This run uses the ASAP7 PDK with modified .lib files. The gates' delay, capacitance and power values were changed, so the results differ from those of the original ASAP7. The other PDK files (.lef, .gds, wire RC) are unchanged.

--- src/rtl/jtframe_prog_pkg.sv ---
// Shared types and constants for the ROM-download to SDRAM programming bridge.
package jtframe_prog_pkg;

    typedef logic [1:0] bank_t;

    // prog_mask is active-low: MASK_LO enables the low byte of the word.
    localparam logic [1:0] MASK_LO   = 2'b10;
    localparam logic [1:0] MASK_HI   = 2'b01;
    localparam logic [1:0] MASK_NONE = 2'b11;

    typedef enum logic [1:0] {
        IDLE,
        WAIT,
        GAP
    } state_t;

    function automatic logic [1:0] byte_mask(input logic odd);
        return odd ? MASK_HI : MASK_LO;
    endfunction

endpackage

--- src/rtl/jtframe_prog_fifo.sv ---
// Small synchronous FIFO; a pop in the same cycle frees a slot for a push even when full.
module jtframe_prog_fifo #(
    parameter int W  = 8,
    parameter int AW = 3
) (
    input  logic         clk,
    input  logic         rst,
    input  logic         push,
    input  logic [W-1:0] din,
    input  logic         pop,
    output logic [W-1:0] dout,
    output logic         full,
    output logic         empty
);

    localparam logic [AW:0] DEPTH = (AW+1)'(2**AW);

    logic [W-1:0]  mem [2**AW];
    logic [AW-1:0] wr_ptr;
    logic [AW-1:0] rd_ptr;
    logic [AW:0]   count;
    logic          do_push;
    logic          do_pop;

    assign do_pop  = pop && !empty;
    assign do_push = push && (!full || do_pop);

    // NOTE: the storage array has no reset; pointers and count alone decide which entries are live.
    always_ff @(posedge clk) begin
        if (do_push) mem[wr_ptr] <= din;
    end

    // NOTE: non-blocking assignments so every register here sees the pre-edge values of the others.
    always_ff @(posedge clk) begin
        if (rst) begin
            wr_ptr <= '0;
            rd_ptr <= '0;
            count  <= '0;
        end else begin
            if (do_push) wr_ptr <= wr_ptr + 1'b1;
            if (do_pop)  rd_ptr <= rd_ptr + 1'b1;
            case ({do_push, do_pop})
                2'b10:   count <= count + 1'b1;
                2'b01:   count <= count - 1'b1;
                default: ;
            endcase
        end
    end

    assign full  = (count == DEPTH);
    assign empty = (count == '0);
    assign dout  = mem[rd_ptr];

endmodule

--- src/rtl/jtframe_prog_bridge.sv ---
// Bridges data_io ROM download bytes to the SDRAM programming port: header strip,
// bank/word mapping, stall buffering and the busy flag that holds the game in reset.
module jtframe_prog_bridge
    import jtframe_prog_pkg::*;
#(
    parameter int          SDRAMW    = 22,
    parameter int          HEADER    = 0,
    parameter logic [24:0] BA1_START = 25'h1ff_ffff,
    parameter logic [24:0] BA2_START = 25'h1ff_ffff,
    parameter logic [24:0] BA3_START = 25'h1ff_ffff,
    parameter int          FIFOW     = 3
) (
    input  logic              clk,
    input  logic              rst,
    input  logic              downloading,
    input  logic [24:0]       ioctl_addr,
    input  logic [7:0]        ioctl_dout,
    input  logic              ioctl_wr,
    output logic [SDRAMW-1:0] prog_addr,
    output logic [7:0]        prog_data8,
    output logic [1:0]        prog_mask,
    output logic [1:0]        prog_ba,
    output logic              prog_we,
    input  logic              prog_rdy,
    output logic              dwnld_busy,
    output logic              overflow
);

    localparam logic [24:0] HDR  = 25'(HEADER);
    localparam int          RELW = SDRAMW + 1;

    typedef struct packed {
        bank_t             ba;
        logic [SDRAMW-1:0] addr;
        logic [1:0]        mask;
        logic [7:0]        data;
    } entry_t;

    localparam int EW = $bits(entry_t);

    logic        s1_valid;
    logic [24:0] s1_off;
    logic [7:0]  s1_data;

    always_ff @(posedge clk) begin
        if (rst) begin
            s1_valid <= 1'b0;
            s1_off   <= '0;
            s1_data  <= '0;
        end else begin
            s1_valid <= downloading && ioctl_wr && (ioctl_addr >= HDR);
            s1_off   <= ioctl_addr - HDR;
            s1_data  <= ioctl_dout;
        end
    end

    // Bank decode in priority order; rel keeps only the bits that address a word plus the byte select.
    bank_t           dec_ba;
    logic [RELW-1:0] dec_rel;

    // NOTE: every output gets a default first so no path through the block can infer a latch.
    always_comb begin
        dec_ba  = 2'd0;
        dec_rel = RELW'(s1_off);
        if (s1_off >= BA3_START) begin
            dec_ba  = 2'd3;
            dec_rel = RELW'(s1_off - BA3_START);
        end else if (s1_off >= BA2_START) begin
            dec_ba  = 2'd2;
            dec_rel = RELW'(s1_off - BA2_START);
        end else if (s1_off >= BA1_START) begin
            dec_ba  = 2'd1;
            dec_rel = RELW'(s1_off - BA1_START);
        end
    end

    logic   s2_valid;
    entry_t s2_entry;

    always_ff @(posedge clk) begin
        if (rst) begin
            s2_valid <= 1'b0;
            s2_entry <= '0;
        end else begin
            s2_valid      <= s1_valid;
            s2_entry.ba   <= dec_ba;
            s2_entry.addr <= dec_rel[SDRAMW:1];
            s2_entry.mask <= byte_mask(dec_rel[0]);
            s2_entry.data <= s1_data;
        end
    end

    logic    fifo_full;
    logic    fifo_empty;
    logic    pop;
    entry_t  head;
    logic [EW-1:0] fifo_dout;

    jtframe_prog_fifo #(
        .W  (EW),
        .AW (FIFOW)
    ) u_fifo (
        .clk   (clk),
        .rst   (rst),
        .push  (s2_valid),
        .din   (s2_entry),
        .pop   (pop),
        .dout  (fifo_dout),
        .full  (fifo_full),
        .empty (fifo_empty)
    );

    assign head = fifo_dout;

    state_t state;
    state_t state_nx;

    always_comb begin
        state_nx = state;
        pop      = 1'b0;
        case (state)
            IDLE: begin
                if (!fifo_empty) begin
                    pop      = 1'b1;
                    state_nx = WAIT;
                end
            end
            WAIT:    if (prog_rdy) state_nx = GAP;
            GAP:     state_nx = IDLE;
            default: state_nx = IDLE;
        endcase
    end

    // Output registers only change on a pop, so they stay stable for the whole WAIT.
    always_ff @(posedge clk) begin
        if (rst) begin
            state      <= IDLE;
            prog_we    <= 1'b0;
            prog_addr  <= '0;
            prog_data8 <= '0;
            prog_mask  <= MASK_NONE;
            prog_ba    <= 2'd0;
        end else begin
            state   <= state_nx;
            prog_we <= (state_nx == WAIT);
            if (pop) begin
                prog_addr  <= head.addr;
                prog_data8 <= head.data;
                prog_mask  <= head.mask;
                prog_ba    <= head.ba;
            end
        end
    end

    // A push into a full FIFO survives only if the FSM pops in the same cycle.
    logic drop;
    logic downloading_l;

    assign drop = s2_valid && fifo_full && !pop;

    always_ff @(posedge clk) begin
        if (rst) begin
            downloading_l <= 1'b0;
            overflow      <= 1'b0;
        end else begin
            downloading_l <= downloading;
            if (downloading && !downloading_l) overflow <= 1'b0;
            else if (drop)                     overflow <= 1'b1;
        end
    end

    assign dwnld_busy = downloading || s1_valid || s2_valid || !fifo_empty || (state != IDLE);

endmodule

--- config.mk ---
export PLATFORM = asap7
export DESIGN_NAME = jtframe_prog_bridge
export DESIGN_NICKNAME = d
export VERILOG_FILES = /design/src/rtl/jtframe_prog_pkg.sv /design/src/rtl/jtframe_prog_fifo.sv /design/src/rtl/jtframe_prog_bridge.sv
export SDC_FILE = /design/constraint.sdc
export NUM_CORES = 1
export LEC_CHECK = 0
export BUFFER_PORTS_ARGS = -buffer_cell BUFx2_ASAP7_75t_R
export CAP_MARGIN = 25
export CORE_MARGIN = 1
export CORE_UTILIZATION = 45
export CORNER = TC
export CTS_CLUSTER_DIAMETER = 25
export DETAILED_ROUTE_END_ITERATION = 8
export GPL_ROUTABILITY_DRIVEN = 0
export HOLD_SLACK_MARGIN = 2.0
export PLACE_DENSITY = 0.64
export SKIP_LAST_GASP = 1
export SLEW_MARGIN = 20
export SYNTH_ARGS = -nofsm -noshare
export SYNTH_HDL_FRONTEND = slang
export SYNTH_HIERARCHICAL = 1
export SYNTH_MINIMUM_KEEP_SIZE = 0
export SYNTH_SLANG_ARGS = --single-unit
export TC_NLDM_LIB_FILES = /design/modified/asap7sc7p5t_AO_RVT_TT_nldm_211120.lib /design/modified/asap7sc7p5t_INVBUF_RVT_TT_nldm_220122.lib /design/modified/asap7sc7p5t_OA_RVT_TT_nldm_211120.lib /design/modified/asap7sc7p5t_SIMPLE_RVT_TT_nldm_211120.lib /design/modified/asap7sc7p5t_SEQ_RVT_TT_nldm_220123.lib
--- constraint.sdc ---
# times in ps, capacitances in fF
create_clock -name clk -period 640 [get_ports clk]
set_input_delay 128 -clock clk [delete_from_list [all_inputs] [get_ports clk]]
set_output_delay 128 -clock clk [all_outputs]
set_load 1 [all_outputs]
--- asap7_excerpts/config.mk ---
# Some lines of asap7/config.mk
# The design's config.mk overrides what is set with ?=.
export DONT_USE_CELLS          = *x1p*_ASAP7* *xp*_ASAP7*
export DONT_USE_CELLS          += SDF* ICG*
export PLACE_DENSITY ?= 0.60
export MIN_ROUTING_LAYER       ?= M2
export MIN_CLK_ROUTING_LAYER   ?= M4
export MAX_ROUTING_LAYER       ?= M7
--- asap7_excerpts/tech.lef ---
# Some lines of asap7/lef/asap7_tech_1x_201209.lef
LAYER M1
  TYPE ROUTING ;
  DIRECTION VERTICAL ;
  PITCH 0.036 ;
  WIDTH 0.018 ;
END M1
LAYER M2
  TYPE ROUTING ;
  DIRECTION HORIZONTAL ;
  WIDTH 0.018 ;
  PITCH 0.045 0.036 ;
END M2
LAYER M3
  TYPE ROUTING ;
  DIRECTION VERTICAL ;
  PITCH 0.036 ;
  WIDTH 0.018 ;
END M3
LAYER M4
  TYPE ROUTING ;
  DIRECTION HORIZONTAL ;
  PITCH 0.048 ;
  WIDTH 0.024 ;
END M4
LAYER M5
  TYPE ROUTING ;
  DIRECTION VERTICAL ;
  PITCH 0.048 ;
  WIDTH 0.024 ;
END M5
LAYER M6
  TYPE ROUTING ;
  DIRECTION HORIZONTAL ;
  PITCH 0.064 ;
  WIDTH 0.032 ;
END M6
LAYER M7
  TYPE ROUTING ;
  DIRECTION VERTICAL ;
  PITCH 0.064 ;
  WIDTH 0.032 ;
  TYPE ROUTING ;
  DIRECTION VERTICAL ;
END M7
# Some lines of asap7/lef/asap7sc7p5t_28_R_1x_220121a.lef
SITE asap7sc7p5t
  CLASS CORE ;
  SIZE 0.054 BY 0.270 ;
END asap7sc7p5t
--- asap7_excerpts/setRC.tcl ---
# Some lines of asap7/setRC.tcl
# kohm/um and fF/um, for estimates until the routed wires are extracted.
set_layer_rc -layer M2 -resistance 4.62311E-02 -capacitance 1.84542E-01
set_layer_rc -layer M3 -resistance 3.63251E-02 -capacitance 1.53955E-01
set_layer_rc -layer M4 -resistance 2.03083E-02 -capacitance 1.89434E-01
set_layer_rc -layer M5 -resistance 1.93005E-02 -capacitance 1.71593E-01
set_layer_rc -layer M6 -resistance 1.18619E-02 -capacitance 1.76146E-01
set_layer_rc -layer M7 -resistance 1.25311E-02 -capacitance 1.47030E-01
set_wire_rc -signal -resistance 3.23151E-02 -capacitance 1.73323E-01
set_wire_rc -clock -resistance 5.13971E-02 -capacitance 1.44549E-01
--- asap7_excerpts/modified/cells.lib ---
/* modified .lib: these are not the original PDK's values */
/* Excerpt of the modified library that the flow read. Cells: for some kinds of gate, the type with
   the most instances after synthesis. Some cells of the worst setup path after layout are included.
   Some of that path's arcs have their delay table, with only the index points near the path's slews
   and loads. The other tables are samples, cut to their first index points. Units and nominal
   conditions, the same in each file, are given once. Everything else is left out. */
/* /design/modified/asap7sc7p5t_AO_RVT_TT_nldm_211120.lib (modified) */
library (asap7sc7p5t_AO_RVT_TT_nldm_211120) {
  delay_model : table_lookup;
  capacitive_load_unit (1,ff);
  leakage_power_unit : "1pW";
  time_unit : "1ps";
  voltage_unit : "1V";
  nom_voltage : 0.7;
  lu_table_template (delay_template_7x7_x1) {
    variable_1 : input_net_transition;
    variable_2 : total_output_net_capacitance;
  }
  power_lut_template (power_template_7x7_x1) {
    variable_1 : input_transition_time;
    variable_2 : total_output_net_capacitance;
  }
  cell (AO21x1_ASAP7_75t_R) {
    area : 0.08748;
    leakage_power () {
      value : 145.6;
    }
    pin (Y) {
      direction : output;
      function : "(A1 * A2) + (B)";
      max_capacitance : 46.08;
      timing () {
        related_pin : "A1";
        timing_sense : positive_unate;
        timing_type : combinational;
        cell_rise (delay_template_7x7_x1) {
          index_1 ("5, 10, 20");
          index_2 ("0.72, 1.44");
          values ( \
            "19.6893, 23.5539", \
            "20.9976, 24.8603", \
            "23.4008, 27.2676" \
          );
        }
      }
      internal_power () {
        related_pin : "B";
        when : "(!A1 * !A2)";
        rise_power (power_template_7x7_x1) {
          index_1 ("5, 10");
          index_2 ("0.72, 1.44, 2.88");
          values ( \
            "0.0919755, 0.0956647, 0.098685", \
            "0.0881899, 0.0916707, 0.094802" \
          );
        }
      }
    }
    pin (A1) {
      direction : input;
      capacitance : 0.505983;
    }
    pin (A2) {
      direction : input;
      capacitance : 0.518718;
    }
    pin (B) {
      direction : input;
      capacitance : 0.519371;
    }
  }
}
/* /design/modified/asap7sc7p5t_INVBUF_RVT_TT_nldm_220122.lib (modified) */
library (asap7sc7p5t_INVBUF_RVT_TT_nldm_211120) {
  lu_table_template (delay_template_7x7_x1) {
    variable_1 : input_net_transition;
    variable_2 : total_output_net_capacitance;
  }
  cell (BUFx2_ASAP7_75t_R) {
    area : 0.0729;
    leakage_power () {
      value : 150.069;
    }
    pin (Y) {
      direction : output;
      function : "A";
      max_capacitance : 92.16;
      timing () {
        related_pin : "A";
        timing_sense : positive_unate;
        timing_type : combinational;
        cell_fall (delay_template_7x7_x1) {
          index_1 ("10, 20, 40, 80");
          index_2 ("1.44, 2.88");
          values ( \
            "25.999, 29.9599", \
            "30.7462, 34.5966", \
            "39.05, 43.1139", \
            "50.5043, 54.8827" \
          );
        }
      }
    }
    pin (A) {
      direction : input;
      capacitance : 0.646478;
    }
  }
  cell (INVx1_ASAP7_75t_R) {
    area : 0.04374;
    leakage_power () {
      value : 76.2266;
    }
    pin (Y) {
      direction : output;
      function : "!A";
      max_capacitance : 46.08;
      timing () {
        related_pin : "A";
        timing_sense : negative_unate;
        timing_type : combinational;
        cell_fall (delay_template_7x7_x1) {
          index_1 ("80, 160");
          index_2 ("0.72, 1.44, 2.88");
          values ( \
            "16.8368, 23.0064, 32.2007", \
            "21.8429, 30.3017, 43.0345" \
          );
        }
      }
    }
    pin (A) {
      direction : input;
      capacitance : 0.836903;
    }
  }
}
/* /design/modified/asap7sc7p5t_OA_RVT_TT_nldm_211120.lib (modified) */
library (asap7sc7p5t_OA_RVT_TT_nldm_211120) {
  lu_table_template (delay_template_7x7_x1) {
    variable_1 : input_net_transition;
    variable_2 : total_output_net_capacitance;
  }
  power_lut_template (power_template_7x7_x1) {
    variable_1 : input_transition_time;
    variable_2 : total_output_net_capacitance;
  }
  cell (OA211x2_ASAP7_75t_R) {
    area : 0.11664;
    leakage_power () {
      value : 179.044;
    }
    pin (Y) {
      direction : output;
      function : "(A1 * B * C) + (A2 * B * C)";
      max_capacitance : 92.16;
      timing () {
        related_pin : "A1";
        timing_sense : positive_unate;
        timing_type : combinational;
        cell_rise (delay_template_7x7_x1) {
          index_1 ("5, 10, 20");
          index_2 ("1.44, 2.88");
          values ( \
            "30.7381, 35.6299", \
            "32.3844, 37.2823", \
            "36.0007, 40.881" \
          );
        }
      }
      internal_power () {
        related_pin : "C";
        when : "(!A1 * A2 * B)";
        rise_power (power_template_7x7_x1) {
          index_1 ("5, 10, 20");
          index_2 ("1.44, 2.88");
          values ( \
            "0.20617, 0.212942", \
            "0.20401, 0.210935", \
            "0.202472, 0.208866" \
          );
        }
      }
    }
    pin (A1) {
      direction : input;
      capacitance : 0.522258;
    }
    pin (A2) {
      direction : input;
      capacitance : 0.553092;
    }
    pin (B) {
      direction : input;
      capacitance : 0.421379;
    }
    pin (C) {
      direction : input;
      capacitance : 0.432766;
    }
  }
}
/* /design/modified/asap7sc7p5t_SIMPLE_RVT_TT_nldm_211120.lib (modified) */
library (asap7sc7p5t_SIMPLE_RVT_TT_nldm_211120) {
  lu_table_template (delay_template_7x7_x1) {
    variable_1 : input_net_transition;
    variable_2 : total_output_net_capacitance;
  }
  cell (AND3x1_ASAP7_75t_R) {
    area : 0.08748;
    leakage_power () {
      value : 134.011;
    }
    pin (Y) {
      direction : output;
      function : "(A * B * C)";
      max_capacitance : 46.08;
    }
    pin (A) {
      direction : input;
      capacitance : 0.57796;
    }
    pin (B) {
      direction : input;
      capacitance : 0.541955;
    }
    pin (C) {
      direction : input;
      capacitance : 0.541244;
    }
  }
  cell (AND4x2_ASAP7_75t_R) {
    area : 0.11664;
    pin (Y) {
      direction : output;
      function : "(A * B * C * D)";
      max_capacitance : 92.16;
      timing () {
        related_pin : "A";
        timing_sense : positive_unate;
        timing_type : combinational;
        cell_rise (delay_template_7x7_x1) {
          index_1 ("40, 80, 160");
          index_2 ("11.52, 23.04, 46.08");
          values ( \
            "60.1838, 81.3023, 122.197", \
            "68.5127, 89.6898, 130.608", \
            "80.2648, 101.602, 142.752" \
          );
        }
      }
    }
    pin (A) {
      direction : input;
      capacitance : 0.58222;
    }
    pin (B) {
      direction : input;
      capacitance : 0.540132;
    }
    pin (C) {
      direction : input;
      capacitance : 0.537709;
    }
    pin (D) {
      direction : input;
      capacitance : 0.5545;
    }
  }
  cell (FAx1_ASAP7_75t_R) {
    area : 0.20412;
    leakage_power () {
      value : 197.336;
    }
    pin (CON) {
      direction : output;
      function : "(!A * !B) + (!A * !CI) + (!B * !CI)";
      max_capacitance : 46.08;
      timing () {
        related_pin : "A";
        timing_sense : negative_unate;
        timing_type : combinational;
        cell_rise (delay_template_7x7_x1) {
          index_1 ("5, 10");
          index_2 ("0.72, 1.44");
          values ( \
            "17.4864, 22.6159", \
            "18.9429, 24.1214" \
          );
        }
      }
    }
    pin (SN) {
      direction : output;
      function : "(A * B * !CI) + (A * !B * CI) + (!A * B * CI) + (!A * !B * !CI)";
      max_capacitance : 46.08;
    }
    pin (A) {
      direction : input;
      capacitance : 1.90004;
    }
    pin (B) {
      direction : input;
      capacitance : 2.07658;
    }
    pin (CI) {
      direction : input;
      capacitance : 1.55424;
    }
  }
  cell (NAND2x1_ASAP7_75t_R) {
    area : 0.08748;
    leakage_power () {
      value : 143.24;
    }
    pin (Y) {
      direction : output;
      function : "(!A) + (!B)";
      max_capacitance : 46.08;
      timing () {
        related_pin : "A";
        timing_sense : negative_unate;
        timing_type : combinational;
        cell_rise (delay_template_7x7_x1) {
          index_1 ("5, 10");
          index_2 ("0.72, 1.44");
          values ( \
            "14.7355, 18.9446", \
            "17.1713, 21.5187" \
          );
        }
      }
    }
    pin (A) {
      direction : input;
      capacitance : 1.04959;
    }
    pin (B) {
      direction : input;
      capacitance : 1.04975;
    }
  }
  cell (NOR2x1_ASAP7_75t_R) {
    area : 0.08748;
    leakage_power () {
      value : 124.735;
    }
    pin (Y) {
      direction : output;
      function : "(!A * !B)";
      max_capacitance : 46.08;
      timing () {
        related_pin : "A";
        timing_sense : negative_unate;
        timing_type : combinational;
        cell_rise (delay_template_7x7_x1) {
          index_1 ("5, 10, 20");
          index_2 ("0.72, 1.44, 2.88");
          values ( \
            "11.0154, 14.3454, 20.9054", \
            "12.8, 16.1562, 22.7504", \
            "15.6334, 19.3681, 25.9976" \
          );
        }
      }
    }
    pin (A) {
      direction : input;
      capacitance : 0.941278;
    }
    pin (B) {
      direction : input;
      capacitance : 0.956149;
    }
  }
  cell (OR3x1_ASAP7_75t_R) {
    area : 0.08748;
    leakage_power () {
      value : 134.35;
    }
    pin (Y) {
      direction : output;
      function : "(A) + (B) + (C)";
      max_capacitance : 46.08;
    }
    pin (A) {
      direction : input;
      capacitance : 0.692066;
    }
    pin (B) {
      direction : input;
      capacitance : 0.647083;
    }
    pin (C) {
      direction : input;
      capacitance : 0.647417;
    }
  }
  cell (OR5x1_ASAP7_75t_R) {
    area : 0.11664;
    pin (Y) {
      direction : output;
      function : "(A) + (B) + (C) + (D) + (E)";
      max_capacitance : 46.08;
      timing () {
        related_pin : "D";
        timing_sense : positive_unate;
        timing_type : combinational;
        cell_fall (delay_template_7x7_x1) {
          index_1 ("10, 20, 40, 80");
          index_2 ("0.72, 1.44");
          values ( \
            "62.3232, 68.5027", \
            "65.0716, 71.2267", \
            "69.8987, 76.0717", \
            "77.3221, 83.6552" \
          );
        }
      }
    }
    pin (A) {
      direction : input;
      capacitance : 0.604493;
    }
    pin (B) {
      direction : input;
      capacitance : 0.54951;
    }
    pin (C) {
      direction : input;
      capacitance : 0.547567;
    }
    pin (D) {
      direction : input;
      capacitance : 0.548304;
    }
    pin (E) {
      direction : input;
      capacitance : 0.591954;
    }
  }
  cell (XOR2x2_ASAP7_75t_R) {
    area : 0.16038;
    leakage_power () {
      value : 315.869;
    }
    pin (Y) {
      direction : output;
      function : "(A * !B) + (!A * B)";
      max_capacitance : 92.16;
      timing () {
        related_pin : "A";
        timing_sense : positive_unate;
        timing_type : combinational;
        when : "!B";
        cell_rise (delay_template_7x7_x1) {
          index_1 ("5, 10");
          index_2 ("1.44, 2.88, 5.76");
          values ( \
            "22.6214, 26.4579, 33.033", \
            "23.806, 27.6399, 34.2149" \
          );
        }
      }
    }
    pin (A) {
      direction : input;
      capacitance : 1.04055;
    }
    pin (B) {
      direction : input;
      capacitance : 1.0984;
    }
  }
}
/* /design/modified/asap7sc7p5t_SEQ_RVT_TT_nldm_220123.lib (modified) */
library (asap7sc7p5t_SEQ_RVT_TT_nldm_220123) {
  lu_table_template (delay_template_7x7) {
    variable_1 : input_net_transition;
    variable_2 : total_output_net_capacitance;
  }
  power_lut_template (passive_power_template_7x1) {
    variable_1 : input_transition_time;
  }
  cell (DFFHQNx1_ASAP7_75t_R) {
    area : 0.2916;
    leakage_power () {
      value : 197.574;
    }
    pin (QN) {
      direction : output;
      function : "IQN";
      max_capacitance : 46.08;
      timing () {
        related_pin : "CLK";
        timing_sense : non_unate;
        timing_type : rising_edge;
        cell_rise (delay_template_7x7) {
          index_1 ("20, 40");
          index_2 ("2.88, 5.76, 11.52");
          values ( \
            "78.9177, 95.1521, 123.986", \
            "85.5163, 101.745, 130.596" \
          );
        }
      }
    }
    pin (CLK) {
      direction : input;
      capacitance : 0.441504;
      internal_power () {
        when : "(!D * !QN)";
        fall_power (passive_power_template_7x1) {
          index_1 ("5, 10");
          values ( \
            "0.677128, 0.673078" \
          );
        }
      }
    }
    pin (D) {
      direction : input;
      capacitance : 0.519704;
    }
    ff (IQN,IQNN) {
      clocked_on : "CLK";
      next_state : "!D";
    }
  }
}
The following results are with the modified .lib, not the original.
Word-level counts from Yosys, hierarchy flattened
Memory sizes are Yosys's and may differ from the RTL's. A register that Yosys moved wholly into a read port is not among the register bits.
Cells that the tools add are included.
{ "totals": {"regBits": 84, "ram_bits": 272, "in_bits": 38, "n_memories": 1} }
{ "mem_list": {"columns": ["name", "depth", "width", "read_ports", "rd_clocked_by_memory_dff", "write_ports", "line", "rtl"], "rows": [
  ["u_fifo.mem", 8, 34, 1, 1, 1, "jtframe_prog_fifo.sv:18", "logic [W-1:0] mem [2**AW];"]
]} }
{ "op_classes": {"add_sub_neg": 5, "n_lt_le_gt_ge": 1, "n_eq_ne": 5, "n_mux": 11, "n_reduce_logical": 20} }
{ "ops": {"columns": ["operator", "n"], "rows": [
  ["$ge 25x25->1 const B", 1],
  ["$mux 23", 1],
  ["$sub 23x23->23 const B", 1],
  ["$mux 2", 4],
  ["$pmux 4 s2", 1],
  ["$add 3x1->3 const B", 2],
  ["$eq 2x1->1 const B", 3],
  ["$logic_and 1x1->1", 6],
  ["$logic_or 1x1->1", 5],
  ["$add 4x1->4 const B", 1],
  ["$eq 4x4->1 const B", 1],
  ["$logic_not 1->1", 4],
  ["$logic_not 4->1", 1],
  ["$mux 1", 4],
  ["$pmux 2 s2", 1],
  ["$reduce_bool 2->1", 2],
  ["$sub 4x1->4 const B", 1],
  ["$eq 2x2->1 const B", 1],
  ["$logic_not 2->1", 1],
  ["$reduce_or 2->1", 1]
]} }

Longest topological paths before layout
{ "logic_depth": {"word_depth": 8, "depth_mapped": 14, "mapped_depth_nobuf": 10} }

By module
Netlist, hierarchy kept.
{ "by_module_without_submodules": {"columns": ["module", "n_inst", "cells_each", "area_per_inst_um2", "seq_area_each_um2"], "rows": [
  ["jtframe_prog_fifo", 1, 1616, 195.328, 83.106],
  ["jtframe_prog_bridge", 1, 387, 53.071, 30.910]
]} }

Worst setup path after synthesis
No wires, ideal clock.
{ "synth_path": {"path_kind": "reg-to-reg", "startpoint": "register u_fifo.count[2]", "endpoint": "register u_fifo.count[2]", "t_arrival_ps": 577.7, "required_ps": 632.5, "path_slack_ps": 54.8, "stages_incl_launch_ff": 14, "n_path_buf": 3, "synth_period_minus_slack_ps": 585.2, "cell_sequence": "DFFHQNx1 -> AND4x2 -> BUFx2 -> BUFx2 -> NOR2x1 -> BUFx3 -> INVx1 -> OR3x1 -> INVx1 -> FAx1 -> INVx1 -> OR4x1 -> OA211x2 -> AO21x1"} }
{ "synth_via": {"elab_chain_len": 8} }
{ "synth_lines": {"columns": ["item", "line", "rtl"], "rows": [
  ["from (decl)", "jtframe_prog_fifo.sv:21", "logic [AW:0] count;"],
  ["from (signal assigned)", "jtframe_prog_fifo.sv:43", "2'b10: count <= count + 1'b1;"],
  ["from (signal assigned)", "jtframe_prog_fifo.sv:44", "2'b01: count <= count - 1'b1;"],
  ["$logic_not 4->1 *", "jtframe_prog_fifo.sv:51", "assign empty = (count == '0);"],
  ["net fifo_empty", "jtframe_prog_bridge.sv:94", "logic fifo_empty;"],
  ["$mux 1 *", "jtframe_prog_bridge.sv:123", "if (!fifo_empty) begin"],
  ["$mux 1 *", "jtframe_prog_bridge.sv:121", "case (state)"],
  ["net pop", "jtframe_prog_bridge.sv:95", "logic pop;"],
  ["$logic_and 1x1->1 *", "jtframe_prog_fifo.sv:25", "assign do_pop = pop && !empty;"],
  ["$logic_or 1x1->1", "jtframe_prog_fifo.sv:26", "assign do_push = push && (!full || do_pop);"],
  ["$logic_and 1x1->1", "jtframe_prog_fifo.sv:26", null],
  ["$eq 2x1->1 or $eq 2x2->1 (tied branches)", "jtframe_prog_fifo.sv:42", "case ({do_push, do_pop})"],
  ["$pmux 4 s2 or $reduce_bool 2->1 (tied branches)", null, null]
]} }
Mark *: on every way through the listed nets, which the timed path passes. The rest lies on a longest branch.
A chain may end at the register's enable or synchronous reset.

Worst setup path after layout
{ "layout_path": {"startpoint": "register u_fifo.count[3]", "endpoint": "output port dwnld_busy"} }
{ "layout_via": {"elab_chain_len": 4} }
{ "layout_lines": {"columns": ["item", "line", "rtl"], "rows": [
  ["$logic_not 4->1", "jtframe_prog_fifo.sv:51", null],
  ["net fifo_empty", "jtframe_prog_bridge.sv:94", null],
  ["$logic_not 1->1", "jtframe_prog_bridge.sv:172", "assign dwnld_busy = downloading || s1_valid || s2_valid || !fifo_empty || (state != IDLE);"],
  ["$logic_or 1x1->1 (2 in series)", "jtframe_prog_bridge.sv:172", null],
  ["to (decl)", "jtframe_prog_bridge.sv:25", "output logic dwnld_busy,"]
]} }
The timed path passes the listed nets, and every way through them passes these cells.

The excerpt's cells in the synthesized netlist
{ "synth_cell_usage": {"columns": ["cell", "n", "total_area_um2"], "rows": [
  ["DFFHQNx1", 391, 114.016],
  ["AO21x1", 342, 29.918],
  ["INVx1", 316, 13.822],
  ["AND3x1", 180, 15.746],
  ["OA211x2", 162, 18.896],
  ["BUFx2", 142, 10.352],
  ["NAND2x1", 113, 9.885],
  ["NOR2x1", 82, 7.173],
  ["OR3x1", 73, 6.386],
  ["FAx1", 1, 0.204],
  ["XOR2x2", 1, 0.160],
  ["AND4x2", 1, 0.117],
  ["OR5x1", 1, 0.117],
  ["other types (18)", 198, 21.608],
  ["all cells", 2003, 248.399]
]} }

Worst setup path after layout, arc by arc
Loads are pin plus wire capacitance. Wire resistance can move a delay away from a plain table lookup.
{ "layout_launch": {"path_kind": "reg-to-output", "launch_clk_at_ps": 123.8} }
{ "layout_arcs": {"columns": ["cell", "pins", "edge_in_out", "input_wire_delay_ps", "input_slew_ps", "load_cap_fF", "cell_delay_ps"], "rows": [
  ["DFFHQNx1", "CLK -> QN", "rise -> rise", 0.0, 21.9, 8.45, 108.8],
  ["AND4x2", "A -> Y", "rise -> rise", 0.9, 105.6, 20.94, 84.9],
  ["INVx1", "A -> Y", "rise -> fall", 7.9, 101.9, 1.46, 25.1],
  ["OR5x1", "D -> Y", "fall -> fall", 0.1, 29.6, 1.12, 70.7],
  ["BUFx2", "A -> Y", "fall -> fall", 0.2, 27.5, 1.15, 33.0]
]} }
{ "layout_path_end": {"t_arrival_ps": 455.6, "required_ps": 512.0, "path_slack_ps": 56.4} }

The following results are with the modified .lib, not the original.
==> results.tsv <==
stage	metric	value	unit
route	DR pass1 iterations	4	
power_and_ir_drop	pwr dens	6954	mW/mm^2
sta	minimum clock period	583.6	ps
synth	Cell Area, Synth	248.4	sq um
clock_tree	CTS Sinks	391	
sta	setup_tns	0	ps
synth	Synth area leaders	DFFHQNx1, AO21x1, OA211x2	
clock_tree	root buf cell	BUFx8	
hold_path	Hold Path Class	in2reg	
clock_tree	hold_buf cts	0	
placement	DPL Wire Length	3114	um
power_and_ir_drop	switching power share of the total	22.92	%
outcome	outcome	finished, final reports clean	
critical_path	Critical Path AT	456	ps
critical_path	Critical R2R Capture	u_fifo/count[2]	
floorplan	DIE AREA	649.9	sq um
sta	Final Hold Violating Endpoints	0	
clock_tree	clock-pin slew on the worst setup and hold paths	23	ps
sta	fin crit share	91.19	%
synth	Primary FF master, synth	DFFHQNx1	
power_and_ir_drop	VDD IR max	2.480	mV
sta	Peak Freq	1714	MHz
sta	RSZ-0062 raised after global routing	no	
sta	max_slew headroom	30.69	%
synth	Synth area leader	DFFHQNx1	
synth	Synth top area share	45.90	%
layout	Final Cell Area	257.9	sq um
clock_tree	number of gates resized after CTS	0	
power_and_ir_drop	P_leak	0.2802	uW
clock_tree	H-tree depth	1	
critical_path	CP Data Required Time	512	ps
grt	first-pass GRT wire length	8086	um
synth	flops & latches, synth	391	
power_and_ir_drop	Combinational Power Share	17.6	%
clock_tree	TritonCTS clock tree	done	
layout	share of cells above drive strength 1	20.34	%
critical_path	R2R Path Start	u_fifo/count[3]	
floorplan	core region area	544.2	sq um
route	drt drc	0	
synth	Async S/R FF share, synth	0	%
grt	gr ovfl total	0	
synth	post-synth cell types	31	
clock_tree	clock latency at the later pin of the worst-skew pair	125	ps
sta	Max Slew Vio Count	0	
route	post-route ant nets	0	
clock_tree	number of CTS-inserted buffers	19	
power_and_ir_drop	power share of the sequential group	53.4	%
synth	sequential area share after synthesis	45.90	%
route	vias after detailed routing	16690	
critical_path	crit path kind	reg2out	
route	Routed WL per cell	2.437	um
placement	placed cell area	250.5	sq um
route	vias per std cell	7.734	
sta	final setup fails	0	
synth	most frequent cells after synthesis	DFFHQNx1, AO21x1, INVx1	
hold_path	Hold Path Origin	ioctl_wr	
critical_path	Critical Path Start Type	flip-flop	
synth	Mapped Avg Cell Area	0.1240	sq um
floorplan	DIE WIDTH	25.49	um
clock_tree	Post-CTS Setup Bufs	0	
layout	Nets	2014	
run	MaxCap Viol Count	0	
route	final WL	5259	um
layout	area growth from synthesis to layout	3.810	%
power_and_ir_drop	clock power share	29.0	%
grt	vias in the first global route	15170	
critical_path	CP Capture Type	output pin	
floorplan	Initial Util	45.65	%
sta	Worst Tran Pin Value	221.8	ps
critical_path	Setup crit end	dwnld_busy	
layout	diodes inserted	0	
floorplan	Ports	75	
power_and_ir_drop	Internal Power	1382	uW
route	1st-iter DRT viols	408	
power_and_ir_drop	Psw	411.1	uW
grt	Total GRT Usage	9.650	%
floorplan	Rows	86	
synth	warnings from Yosys	33	
synth	Post-Synthesis Cells	2003	
clock_tree	Clock Path Buffers	3	
synth	net count after synthesis	2042	
sta	worst clock skew	13.12	ps
floorplan	Die Ht	25.49	um
critical_path	r2r worst-path depth	10	
critical_path	CP Launch Point	u_fifo/count[3]	
grt	largest net degree at the start of global routing	109	
placement	I/O Buffers	74	
synth	most instantiated library cell after synthesis	DFFHQNx1	
layout	Non-Filler Instances	2158	
critical_path	flop2flop setup slack	89	ps
critical_path	Max Fanout on Critical Path	23	
placement	Inst Count DP	2124	
worst min path at each step:
stage,endpoint,depth (start not counted)
floorplan,s2_entry[0],1
finish,s1_valid,2
global route,s1_off[18],2
detailed placement,s2_entry[5],1
CTS,s1_valid,2
global placement,s2_entry[4],1
metrics by stage:
| stage | setup WS, ps | power, uW | util (%) | hold WS [ps] |
|---|---|---|---|---|
| final | 56.41 | 1793 | 47.39 | 16.34 |
| after detailed placement | 96.95 | 1308 | 46.02 | 60.95 |
| after CTS | 49.19 | 1798 | 47.30 | 8.631 |
| after global placement | 100.5 | 1307 | 45.97 | 60.65 |
| after global routing | 35.68 | 1834 | 47.39 | 9.370 |
| after floorplan | 54.78 | 1247 | - | 60.06 |
worst max-delay path: stages, from the launching register on:
cell	delay [ps]
DFFHQNx1	109
AND4x2	85
INVx1	25
OR5x1	71
BUFx2	33
cell usage in the layout (no fill, tap or decap), types with 2 or more instances in the layout:
cell type | synthesis | routed
BUFx8 | 0 | 3
AO21x1 | 342 | 342
OR4x1 | 8 | 8
OA31x2 | 3 | 3
AND3x1 | 180 | 180
NAND2x1 | 113 | 113
AO21x2 | 6 | 6
NOR2x1 | 82 | 82
OA21x2 | 37 | 37
INVx1 | 316 | 316
OR3x1 | 73 | 73
OA211x2 | 162 | 162
OAI21x1 | 4 | 4
BUFx6f | 3 | 8
BUFx4f | 7 | 3
BUFx3 | 10 | 28
BUFx2 | 142 | 78
BUFx16f | 0 | 17
DFFHQNx3 | 0 | 2
AND4x1 | 3 | 3
AOI21x1 | 69 | 69
OR4x2 | 2 | 2
AND2x2 | 40 | 40
INVx2 | 0 | 3
DFFHQNx1 | 391 | 389
area by class of cell:
type / instances / area (sq um)
clock buffer: 27 / 6.619
multi-input combinational: 1134 / 108.1
clock inverter: 5 / 0.3208
fill: 2755 / 286.3
tap: 172 / 5.016
inverter: 316 / 13.84
timing repair buffer: 113 / 9.914
sequential: 391 / 114.1
sequential cells by signal, summed over array words and instances, names as in the netlist, 2 cells and up, named ones only:
name           flops
prog_addr         22
prog_ba            2
prog_data8         8
prog_mask          2
s1_data            8
s1_off            25
s2_entry          33
state              2
u_fifo/count       4
u_fifo/mem       272
u_fifo/rd_ptr      3
u_fifo/wr_ptr      3
cell families after synthesis:
family                   share of synthesized area [%]
AO/OA/AOI/OAI                                    25.32
XOR/XNOR                                       0.06457
adder cells (fa/ha/maj)                        0.08217
buffers and inverters                            10.59
AND/OR/NAND/NOR                                  18.04
flip-flops                                       45.90
power groups by stage:
stage                     registers [uW]  logic (uW)  clock network (uW)
after CTS                            957         316                 525
after floorplan                      991         256                   0
final                                957         316                 520
after global placement               994         313                   0
after global routing                 959         331                 544
after detailed placement             994         315                   0
layer usage:
metal | wire [um] | track usage, % | up-vias
M7 | 0 | 0 | -
M3 | 2482 | 19.29 | 869
M2 | 2228 | 24.78 | 9174
M5 | 78 | 1.275 | 0
M4 | 470 | 1.505 | 84
M1 | - | - | 6563
M6 | 0 | 0 | 0
(Power assumes the default switching activity.)
